===== config.mk =====
export PLATFORM = asap7
export DESIGN_NAME = btn_debounce
export DESIGN_NICKNAME = d
export VERILOG_FILES = /design/src/rtl/btn_debounce_pkg.sv /design/src/rtl/btn_debounce_tick_gen.sv /design/src/rtl/btn_debounce.sv
export SDC_FILE = /design/constraint.sdc
export NUM_CORES = 1
export LEC_CHECK = 0
export BUFFER_PORTS_ARGS = -buffer_cell BUFx4_ASAP7_75t_R
export CAP_MARGIN = 20
export CORE_MARGIN = 1
export CORE_UTILIZATION = 45
export CORNER = WC
export CTS_CLUSTER_SIZE = 24
export DETAILED_ROUTE_END_ITERATION = 8
export MAX_ROUTING_LAYER = M5
export PLACE_DENSITY = 0.59
export SLEW_MARGIN = 5
export SYNTH_ARGS = -nofsm -noshare
export SYNTH_HDL_FRONTEND = slang
export SYNTH_SLANG_ARGS = --single-unit

===== constraint.sdc =====
# times in ps, capacitances in fF
create_clock -name Clk -period 1225 [get_ports Clk]
set_input_delay 122.5 -clock Clk [delete_from_list [all_inputs] [get_ports Clk]]
set_output_delay 122.5 -clock Clk [all_outputs]
set_load 5 [all_outputs]

===== src/rtl/btn_debounce_pkg.sv =====
// Shared constants and FSM state encoding for the push-button debouncer.
// Default clock/sample rates and the stability requirement live here.
package btn_debounce_pkg;

  localparam int CLK_HZ_DEF         = 100000000;
  localparam int SAMPLE_HZ_DEF      = 1000;
  localparam int STABLE_SAMPLES_DEF = 16;

  typedef enum logic [1:0] {
    IDLE         = 2'b00,
    PRESS_WAIT   = 2'b01,
    PRESSED      = 2'b10,
    RELEASE_WAIT = 2'b11
  } deb_state_t;

endpackage


===== src/rtl/btn_debounce_tick_gen.sv =====
// Free-running sample-rate divider: one-cycle registered strobe every DIV clocks.
// The first strobe after reset appears DIV cycles after reset release.
module tick_gen #(
  parameter int DIV = 100000
) (
  input  logic Clk,
  input  logic Reset,
  output logic Tick
);

  localparam int CW = (DIV > 1) ? $clog2(DIV) : 1;
  localparam logic [CW-1:0] LAST = CW'(DIV - 1);

  logic [CW-1:0] count;

  // Divider counter and registered strobe on the wrap cycle.
  always_ff @(posedge Clk or posedge Reset) begin
    if (Reset) begin
      count <= {CW{1'b0}};
      Tick  <= 1'b0;
    end else begin
      if (count == LAST) begin
        count <= {CW{1'b0}};
        Tick  <= 1'b1;
      end else begin
        count <= count + CW'(1);
        Tick  <= 1'b0;
      end
    end
  end

endmodule


===== src/rtl/btn_debounce.sv =====
// Push-button debouncer: synchronizer, sampled stability FSM, registered
// debounced level and a single-cycle press strobe used as a count enable.
module btn_debounce
  import btn_debounce_pkg::*;
#(
  parameter int CLK_HZ         = CLK_HZ_DEF,
  parameter int SAMPLE_HZ      = SAMPLE_HZ_DEF,
  parameter int STABLE_SAMPLES = STABLE_SAMPLES_DEF
) (
  input  logic Clk,
  input  logic Reset,
  input  logic Btn_In,
  output logic Btn_Level,
  output logic Btn_Pulse,
  output logic Sample_Tick
);

  localparam int DIV = CLK_HZ / SAMPLE_HZ;
  localparam int CW  = $clog2(STABLE_SAMPLES + 1);
  localparam logic [CW-1:0] STABLE_C = CW'(STABLE_SAMPLES);

  logic          sync_meta;
  logic          sync;
  logic          tick;
  deb_state_t    state;
  deb_state_t    state_next;
  logic [CW-1:0] cnt;
  logic [CW-1:0] cnt_next;

  tick_gen #(.DIV(DIV)) u_tick_gen (
    .Clk   (Clk),
    .Reset (Reset),
    .Tick  (tick)
  );

  assign Sample_Tick = tick;

  // Two-flop synchronizer for the raw button level.
  always_ff @(posedge Clk or posedge Reset) begin
    if (Reset) begin
      sync_meta <= 1'b0;
      sync      <= 1'b0;
    end else begin
      sync_meta <= Btn_In;
      sync      <= sync_meta;
    end
  end

  // Next-state and stable-sample counting; a bounce back restarts the wait.
  always_comb begin
    state_next = state;
    cnt_next   = cnt;
    case (state)
      IDLE: begin
        if (sync) begin
          state_next = PRESS_WAIT;
          cnt_next   = {CW{1'b0}};
        end else begin
          state_next = IDLE;
        end
      end
      PRESS_WAIT: begin
        if (!sync) begin
          state_next = IDLE;
          cnt_next   = {CW{1'b0}};
        end else if (tick) begin
          if (cnt >= STABLE_C - CW'(1)) begin
            cnt_next   = STABLE_C;
            state_next = PRESSED;
          end else begin
            cnt_next = cnt + CW'(1);
          end
        end else begin
          state_next = PRESS_WAIT;
        end
      end
      PRESSED: begin
        if (!sync) begin
          state_next = RELEASE_WAIT;
          cnt_next   = {CW{1'b0}};
        end else begin
          state_next = PRESSED;
        end
      end
      RELEASE_WAIT: begin
        if (sync) begin
          state_next = PRESSED;
          cnt_next   = {CW{1'b0}};
        end else if (tick) begin
          if (cnt >= STABLE_C - CW'(1)) begin
            cnt_next   = STABLE_C;
            state_next = IDLE;
          end else begin
            cnt_next = cnt + CW'(1);
          end
        end else begin
          state_next = RELEASE_WAIT;
        end
      end
      default: begin
        state_next = IDLE;
        cnt_next   = {CW{1'b0}};
      end
    endcase
  end

  // State register; outputs are derived from the next state so they line up with it.
  always_ff @(posedge Clk or posedge Reset) begin
    if (Reset) begin
      state     <= IDLE;
      cnt       <= {CW{1'b0}};
      Btn_Level <= 1'b0;
      Btn_Pulse <= 1'b0;
    end else begin
      state     <= state_next;
      cnt       <= cnt_next;
      Btn_Level <= (state_next == PRESSED) || (state_next == RELEASE_WAIT);
      Btn_Pulse <= (state == PRESS_WAIT) && (state_next == PRESSED);
    end
  end

endmodule


==> impl_metrics.toml, run 1 <==
[power]
power_leakage_nw = 225.8
ir_worst_vdd_mv = 0.5946
swShare_pct = 29.04
p_sw_mw = 0.007180
p_total_mw = 0.02472
combPwrFrac_pct = 7.2
clkPwrFrac_pct = 40.4
power_density_mw_per_mm2 = 1096
p_int_mw = 0.01732
seq_power_share_pct = 52.4

[worst_setup_path]
crit_fanout = 9
start_kind = "register"
cp_common_cell = "OR3x1"
timing.reg2reg.worst_path_depth = 5
rrSetupSlack_ps = 695
path_cells = "OR5x2 -> OR3x1 -> OR3x1 -> OR3x1 -> XOR2x2"
arrival_ps = 580
worstPathRequired_ps = 1275
cp-end-kind = "register"
crit_slowest_cell = "DFFASRHQNx1"
worst_path_largest_cell_delay_ps = 131
worstReg2RegEnd = "u_tick_gen.count[13]"
path_class = "reg2reg"
regToRegStartpoint = "u_tick_gen.count[0]"

[run_status]
status = "complete, no violations"

[cells_and_area]
syn_to_final_growth_pct = 16.58
diodes = 0
nFillCells = 210
layout.cells.non_filler = 199
final_nets = 157
fin_util_pct = 56.05
multi_input_area_um2 = 7.829
regArea_um2 = 10.61
final_area_um2 = 22.56
drive_above_1_share_pct = 24.18

[clock_tree]
cts_tree = "done"
cts-root-buf = "BUFx2"
hold_buffers = 0
postCtsSetupBuffers = 0
cts_buffers = 3
clock_latency_ps = 75
htreeDepth = 1
cts_resized = 0
cts.reportedPaths.clkPinSlew_ps = 68
cts.sinks = 28
clock_path_buffers = 2

[timing]
fin_skew_ps = 8.328
fmax_mhz = 1887
fin_crit_sh_pct = 43.25
rsz0062_at_grt = "no"
slew_headroom_pct = 44.60
setup_tns_ps = 0
hold_viol_final = 0
worstMarginPinSlew_ps = 177.3
period_needed_ps = 529.8
drv_slew = 0
setup_viol = 0

[route]
drtPass1Iterations = 2
wl_um = 263
route.detailed.drc = 0
vias_per_cell = 5.563
vias = 1107
postRouteAntennaNets = 0
avgRoutedWirePerCell_um = 1.322
drtIter0Drc = 6

[hold_path]
holdPathEnd = "sync_meta"
hp-start = "Btn_In"
hold_depth = 1
holdCritPathClass = "in2reg"

[global_routing]
grt_pass1_wl_um = 445
grt_overflow = 0
grt_max_degree = 29
grt_pass1_vias = 1059
grt_usage_pct = 6.009

[floorplanning]
die_area_um2 = 73.22
core-area_um2 = 40.24
initial_core_util_pct = 48.08
dieHeight_um = 8.557
row_count = 23
pin_count = 6
die_w_um = 8.557

[synth]
synth_top_area_cell = "DFFASRHQNx1"
synth.distinct_cells = 22
synthCells = 119
ys_seq_area_share_pct = 54.86
synth-seq-cells = 28
avgSynthCellArea_um2 = 0.1626
ys_warn_count = 1
synthTopCellsByArea = "DFFASRHQNx1 (55%), OAI21x1 (6.6%), XOR2x2 (5.8%), AND2x2 (3.6%), OR3x1 (3.6%)"
synth_commonest_cells = "DFFASRHQNx1 (28), INVx1 (13), OAI21x1 (11)"
netlist_area_um2 = 19.35
yosysMostFrequentCell = "DFFASRHQNx1"
synthFlopType = "DFFASRHQNx1"
yosysTopAreaCellShare_pct = 54.86
async_reset_ff_share_pct = 100.0

[placement]
hpwlAfterDp_um = 201.6
dp_cells = 195
numPortBuffers = 5
gp_congestion = 0.5426
dpl_cell_area_um2 = 22.16

[job]
drv_cap = 0
[worst max-delay path, delay by kind of cell (launching register included)]
family | cells | cell delay (ps)
xor gates and xnor gates | 1 | 54
DFF | 1 | 131
and+or+nand+nor | 4 | 317
[worst max path at each step]
stage,from,depth (start not counted),to
2_1_floorplan,u_tick_gen.count[0],6,u_tick_gen.count[13]
4_1_cts,u_tick_gen.count[0],5,u_tick_gen.count[13]
3_3_place_gp,u_tick_gen.count[0],5,u_tick_gen.count[13]
6_report,u_tick_gen.count[0],5,u_tick_gen.count[13]
5_1_grt,u_tick_gen.count[0],5,u_tick_gen.count[13]
3_5_place_dp,u_tick_gen.count[0],5,u_tick_gen.count[13]
[registers in the layout, indices dropped and copies added, names as in the netlist]
signal	flops
u_tick_gen.count	17
Btn_Pulse	1
sync_meta	1
state	2
sync	1
cnt	5
u_tick_gen.Tick	1
[layout make-up]
class	instances	area share, %
multi-input combinational	74	34.71
timing repair buffer	6	2.586
clock buffer	4	1.745
tap	46	5.947
sequential	28	47.06
tie	28	5.430
inverter	13	2.521
[power by group through the flow]
| stage | logic [mW] | clock network [mW] | registers [mW] |
|---|---|---|---|
| after CTS | 0.00177 | 0.0103 | 0.0130 |
| after floorplan | 0.00147 | 0 | 0.0134 |
| final | 0.00178 | 0.00999 | 0.0129 |
| after global placement | 0.00176 | 0 | 0.0134 |
| after global routing | 0.00192 | 0.0108 | 0.0130 |
| after detailed placement | 0.00177 | 0 | 0.0134 |
[kinds of logic (layout without fill, tap and decap cells)]
group	after synthesis	count (layout)	synth area share, %
buffers and inverters	16	23	4.446
AND/OR/NAND/NOR	42	42	20.27
flip-flops	28	28	54.86
AO/OA/AOI/OAI	23	23	12.74
other	1	28	0.2261
XOR/XNOR	9	9	7.460
[metal layers]
layer / share of wire, % / vias up / global-route usage [%] / wire (um)
M4: 4.2 / 8 / 1.041 / 11
M5: 2.3 / 0 / 1.775 / 6
M7: 0 / - / - / 0
M1: - / 435 / - / -
M6: 0 / 0 / - / 0
M2: 42 / 627 / 10.45 / 110
M3: 51 / 37 / 9.217 / 133
[per-stage QoR]
step | hold WS, ps | setup WS, ps
after global routing | 36.23 | 683.1
after CTS | 42.31 | 695.1
final | 45.17 | 695.2
after global placement | 69.98 | 718.2
after floorplan | 67.23 | 738.2
after detailed placement | 69.69 | 708.0
[layout by cell type, fill, tap and decap left out]
cell	synthesis	routed
INVx1	13	13
XOR2x2	7	7
AO21x1	6	6
OAI21x1	11	11
AND4x1	1	1
TIEHIx1	1	28
AND2x2	8	8
XNOR2x2	2	2
OAI22x1	1	1
NOR2x1	5	5
NAND2x1	5	5
BUFx4	0	5
OR2x4	2	2
AND3x1	5	5
OR4x1	4	4
OR2x2	1	1
OR5x2	2	2
OA21x2	5	5
BUFx8	0	1
BUFx2	2	4
OR3x1	8	8
OR5x1	1	1
DFFASRHQNx1	28	28
(Power assumes the default switching activity.)
==> run 2, diff against run 1 <==
--- a/config.mk
+++ b/config.mk
@@ -13,7 +13,7 @@
 export CTS_CLUSTER_SIZE = 24
 export DETAILED_ROUTE_END_ITERATION = 8
 export MAX_ROUTING_LAYER = M5
-export PLACE_DENSITY = 0.59
+export PLACE_DENSITY = 0.62
 export SLEW_MARGIN = 5
 export SYNTH_ARGS = -nofsm -noshare
 export SYNTH_HDL_FRONTEND = slang
==> constraint.sdc (replaced) <==
# times in ps, capacitances in fF
create_clock -name Clk -period 450 [get_ports Clk]
set_input_delay 45 -clock Clk [delete_from_list [all_inputs] [get_ports Clk]]
set_output_delay 45 -clock Clk [all_outputs]
set_load 5 [all_outputs]
==> run 2 against run 1 <==
Compared with the run above:
- utilization rose by 2.9 points
- critical path depth unchanged
- clock-buffer cell count down 1
- sequential cell count did not move
- design area increased by 5.2%
- non-clock buffer count up 17
- total power rose to 2.6 times the previous value
- worst setup slack got worse by 690 ps
- clock skew fell by 0.11 ps
- first-iteration DRC count grew to 4.8 times the previous value
==> impl_metrics.toml, run 2 (synthesis results as in run 1) <==
[run_status]
status = "complete, no violations"

[power]
combPwrFrac_pct = 7.7
p_total_mw = 0.06355
p_sw_mw = 0.02092
power_leakage_nw = 251.9
ir_worst_vdd_mv = 1.086
seq_power_share_pct = 55.4
p_int_mw = 0.04238
clkPwrFrac_pct = 37.0
swShare_pct = 32.92
power_density_mw_per_mm2 = 2679

[timing]
slew_headroom_pct = 43.81
hold_viol_final = 0
drv_slew = 0
fin_skew_ps = 8.221
setup_tns_ps = 0
worstMarginPinSlew_ps = 179.8
fin_hold_ws_ps = 10.81
fin_crit_sh_pct = 97.85
period_needed_ps = 440.3
setup_viol = 0
fmax_mhz = 2271

[placement]
numPortBuffers = 5
gp_congestion = 0.5209
hpwlAfterDp_um = 207.6
dp_cells = 206

[clock_tree]
cts_tree = "done"
cts-root-buf = "BUFx2"
cts.sinks = 28
clock_path_buffers = 2
cts.reportedPaths.clkPinSlew_ps = 73
htreeDepth = 1
cts_buffers = 3
clock_latency_ps = 77

[cells_and_area]
layout.cells.non_filler = 216
final_nets = 174
drive_above_1_share_pct = 31.76
diodes = 0
nFillCells = 222
largest_register_ff_count = 17
final_cell_mix = "DFFASRHQNx1 (28), TIEHIx1 (28), BUFx2 (19), INVx1 (13), OAI21x1 (11)"
syn_to_final_growth_pct = 22.61
regMostFlops = "u_tick_gen.count"
fin_util_pct = 58.95
reg_top3 = "u_tick_gen.count x17, cnt x5, state x2"

[hold_path]
holdCritPathClass = "in2async"

[worst_setup_path]
path_class = "reg2reg"
arrival_ps = 494
crit_start = "u_tick_gen.count[4]"
cp-end-kind = "register"
regToRegStartpoint = "u_tick_gen.count[4]"
worstPathRequired_ps = 503
crit_fanout = 4
start_kind = "register"

[floorplanning]
core-area_um2 = 40.24
die_area_um2 = 73.22
pin_count = 6
dieHeight_um = 8.557
initial_core_util_pct = 48.08
die_w_um = 8.557
row_count = 23

[route]
vias = 1198
route.detailed.drc = 0
postRouteAntennaNets = 0
m4_length_um = 11
vias_per_cell = 5.546
avgRoutedWirePerCell_um = 1.250
drtPass1Iterations = 2
wl_m3_um = 137
drt-m2-wl_um = 114
wl_um = 270
drtIter0Drc = 29

[global_routing]
grt_overflow = 0
grt_pass1_vias = 1102
grt_pass1_wl_um = 482
grt_usage_pct = 6.388
grt_max_degree = 17

[job]
drv_cap = 0
==> run 2: changes by cell type in the layout (fill, tap and decap cells not counted) <==
cell / delta
BUFx2: +15
BUFx3: +2
BUFx8: -1
INVx3: +1
==> run 2: worst max-delay path, stage by stage, from the launching register on <==
cell and delay, ps:
DFFASRHQNx1 107, OR5x2 91, OR3x1 60, OR3x1 53, OR3x1 52, XOR2x2 53
==> run 2: power by group through the flow <==
stage | Combinational, mW | Clock (mW) | Sequential, mW
after floorplan | 0.00374 | 0 | 0.0363
after global placement | 0.00459 | 0 | 0.0363
after detailed placement | 0.00464 | 0 | 0.0364
after CTS | 0.00486 | 0.0242 | 0.0352
after global routing | 0.00526 | 0.0253 | 0.0352
final | 0.00487 | 0.0235 | 0.0352
==> run 2: path summary, 6_finish.rpt <==
path | endpoint | slack (ps) | cells after the start
worst max-delay path | u_tick_gen.count[13] | 10 | 5
worst min-delay path | u_tick_gen.count[2] | 11 | 2
worst max register to register | u_tick_gen.count[13] | 10 | 5
worst min register to register | sync | 68 | 1
max in group asynchronous | cnt[2] | 311 | 3
min in group Clk | sync_meta | 17 | 3
==> run 2: cell type report <==
type	count	area (um2)	area share [%]
Sequential cell	28	10.61	44.74
Clock buffer	3	0.2187	0.9219
Tap cell	46	1.341	5.655
Inverter	13	0.5686	2.397
Clock inverter	1	0.07290	0.3073
Multi-Input combinational cell	74	7.829	33.01
Tie cell	28	1.225	5.163
Timing Repair Buffer	23	1.852	7.806
==> run 2: per-layer routing <==
layer | track usage (%) | vias up | share of wire (%)
M7 | - | - | 0
M3 | 9.596 | 33 | 51
M5 | 2.005 | 0 | 3.0
M2 | 11.11 | 688 | 42
M1 | - | 469 | -
M4 | 1.260 | 8 | 4.1
M6 | - | 0 | 0
==> run 2: metrics by stage <==
stage / instance area [um2] / setup slack (ps)
after floorplan: 20.53 / -36.84
after global routing: 23.72 / -0.4230
final: 23.72 / 9.686
after CTS: 23.49 / 4.742
after global placement: 22.98 / 15.91
after detailed placement: 22.98 / 11.38
==> run 2: what timing repair did <==
item	CTS	global route
pin swaps	0	3
resized for setup	0	1
endpoints found under the hold margin	1	0
setup buffers	1	3
hold buffers	2	0
endpoints found under the setup margin	1	2
==> run 3, diff against run 2 <==
--- a/config.mk
+++ b/config.mk
@@ -5,15 +5,15 @@
 export SDC_FILE = /design/constraint.sdc
 export NUM_CORES = 1
 export LEC_CHECK = 0
-export BUFFER_PORTS_ARGS = -buffer_cell BUFx4_ASAP7_75t_R
 export CAP_MARGIN = 20
 export CORE_MARGIN = 1
 export CORE_UTILIZATION = 45
 export CORNER = WC
 export CTS_CLUSTER_SIZE = 24
 export DETAILED_ROUTE_END_ITERATION = 8
+export DONT_BUFFER_PORTS = 1
 export MAX_ROUTING_LAYER = M5
-export PLACE_DENSITY = 0.62
+export PLACE_DENSITY = 0.6
 export SLEW_MARGIN = 5
 export SYNTH_ARGS = -nofsm -noshare
 export SYNTH_HDL_FRONTEND = slang
==> constraint.sdc (replaced) <==
# times in ps, capacitances in fF
create_clock -name Clk -period 390 [get_ports Clk]
set_input_delay 39 -clock Clk [delete_from_list [all_inputs] [get_ports Clk]]
set_output_delay 39 -clock Clk [all_outputs]
set_load 5 [all_outputs]
==> run 3 against run 2 <==
Compared with the run above:
- the run now ends with setup timing unresolved
- register-to-register slack got worse by 50 ps
- clock-buffer cell count rose by 1
- critical path type unchanged
- combinational power rose by 28%
==> impl_metrics.toml, run 3 (synthesis results as in run 1) <==
[worst_setup_path]
worst_path_largest_cell_delay_ps = 105
cp-end-kind = "register"
path_class = "reg2reg"
cp_common_cell = "OR3x1"
start_kind = "register"
path_cells = "OR5x2 -> OR3x1 -> OR3x1 -> OR3x1 -> XOR2x2"
crit_fanout = 3
worst-path-buf-inv = 0
cp_top_family = "simple AND/OR/NAND/NOR gates"
arrival_ps = 481
crit_slowest_cell = "DFFASRHQNx1"
worstPathRequired_ps = 440

[route]
postRouteAntennaNets = 0
drt-m2-wl_um = 127
drtIter0Drc = 2
wl_um = 301
avgRoutedWirePerCell_um = 1.297
vias_per_cell = 5.440
drtPass1Iterations = 2
route.detailed.drc = 0
vias = 1262
m4_length_um = 20
wl_m3_um = 149

[clock_tree]
cts.sinks = 28
cts-root-buf = "BUFx2"
htreeDepth = 1
clock_latency_ps = 76
cts_tree = "done"
clock_path_buffers = 2
cts_buffers = 3
cts.reportedPaths.clkPinSlew_ps = 69

[timing]
slew_headroom_pct = 67.71
fin_crit_sh_pct = 110.3
worstMarginPinSlew_ps = 103.3
rsz0062_at_grt = "yes"
fmax_mhz = 2325
fin_ws_ps = -40.20
fin_skew_ps = 8.808
period_needed_ps = 430.2
hold_viol_final = 0
drv_slew = 0
setup_viol = 9
setup_tns_ps = -201.8

[cells_and_area]
largest_register_ff_count = 17
final_cell_mix = "BUFx2 (37), DFFASRHQNx1 (28), TIEHIx1 (28), INVx1 (13), OAI21x1 (11)"
final_area_um2 = 25.00
fin_util_pct = 62.14
regMostFlops = "u_tick_gen.count"
layout_commonest_cell = "BUFx2"
reg_top3 = "u_tick_gen.count x17, cnt x5, state x2"
diodes = 0
drive_above_1_share_pct = 37.63
multi_input_area_um2 = 7.829
syn_to_final_growth_pct = 29.24
final_nets = 190
nFillCells = 241
regArea_um2 = 10.61

[placement]
place_ws_ps = -35.39
gp_congestion = 0.5246
hpwlAfterDp_um = 221.7
dpl_cell_area_um2 = 23.36
numPortBuffers = 0

[power]
p_sw_mw = 0.02300
ir_worst_vdd_mv = 1.894
seq_power_share_pct = 51.7
p_int_mw = 0.05489
clkPwrFrac_pct = 40.4
combPwrFrac_pct = 8.0
power_leakage_nw = 275.6
power_density_mw_per_mm2 = 3126
swShare_pct = 29.42

[floorplanning]
initial_core_util_pct = 48.08
pin_count = 6
core-area_um2 = 40.24
row_count = 23
die_w_um = 8.557
die_area_um2 = 73.22
dieHeight_um = 8.557

[global_routing]
grt_pass1_vias = 1177
grt_max_degree = 19
grt_usage_pct = 6.841
grt_pass1_wl_um = 506
grt_overflow = 0

[run_status]
violations = "setup timing"
status = "complete, but fails checks"

[job]
drv_cap = 0

[hold_path]
holdCritPathClass = "in2async"
==> run 3: power groups by stage <==
| stage | Combinational (mW) | Sequential, mW | Clock (mW) |
|---|---|---|---|
| floorplan | 0.00429 | 0.0419 | 0 |
| global placement | 0.00516 | 0.0417 | 0 |
| detailed placement | 0.00525 | 0.0418 | 0 |
| CTS | 0.00618 | 0.0404 | 0.0327 |
| global route | 0.00672 | 0.0404 | 0.0336 |
| finish | 0.00623 | 0.0404 | 0.0315 |
==> run 3: what timing repair did <==
action / in CTS / in global routing
endpoints found under the setup margin: 7 / 11
endpoints found under the hold margin: 11 / 0
resized for setup: 0 / 3
setup buffers: 4 / 4
hold buffers: 7 / 0
pin swaps: 5 / 3
==> run 3: path summary, 6_finish.rpt <==
path	slack, ps	endpoint	startpoint	depth (start not counted)
setup / recovery	-40	u_tick_gen.count[13]	u_tick_gen.count[2]	5
hold / removal	22	u_tick_gen.count[0]	Reset	4
setup reg to reg	-40	u_tick_gen.count[13]	u_tick_gen.count[2]	5
hold reg to reg	69	sync	sync_meta	1
max in group asynchronous	328	u_tick_gen.count[12]	Reset	4
min in group Clk	28	sync_meta	Btn_In	4
==> run 3: per-layer routing <==
metal / up-vias / track usage, % / share of wire (%)
M1: 501 / - / -
M2: 705 / 12.91 / 42
M3: 50 / 10.23 / 50
M4: 6 / 1.096 / 6.6
M5: 0 / 1.317 / 1.3
M6: 0 / - / 0
M7: - / - / 0
==> run 3: tightest hold or removal path, delay by kind of cell <==
| kind | cells | cell delay (ps) |
|---|---|---|
| buffers and inverters | 4 | 117 |
==> run 3: final cells by class <==
| cell class | count | area share [%] |
|---|---|---|
| clock buffer | 4 | 1.574 |
| inverter | 13 | 2.274 |
| multi-input combinational | 74 | 31.31 |
| sequential | 28 | 42.45 |
| tap | 46 | 5.364 |
| tie | 28 | 4.898 |
| timing repair buffer | 39 | 12.13 |
==> run 3: metrics by stage <==
stage,std cells,hold slack [ps],power [mW]
floorplan,146,20.14,0.04618
global placement,213,20.19,0.04691
detailed placement,213,20.21,0.04701
CTS,228,19.79,0.07925
global route,232,22.77,0.08077
finish,232,22.40,0.07816
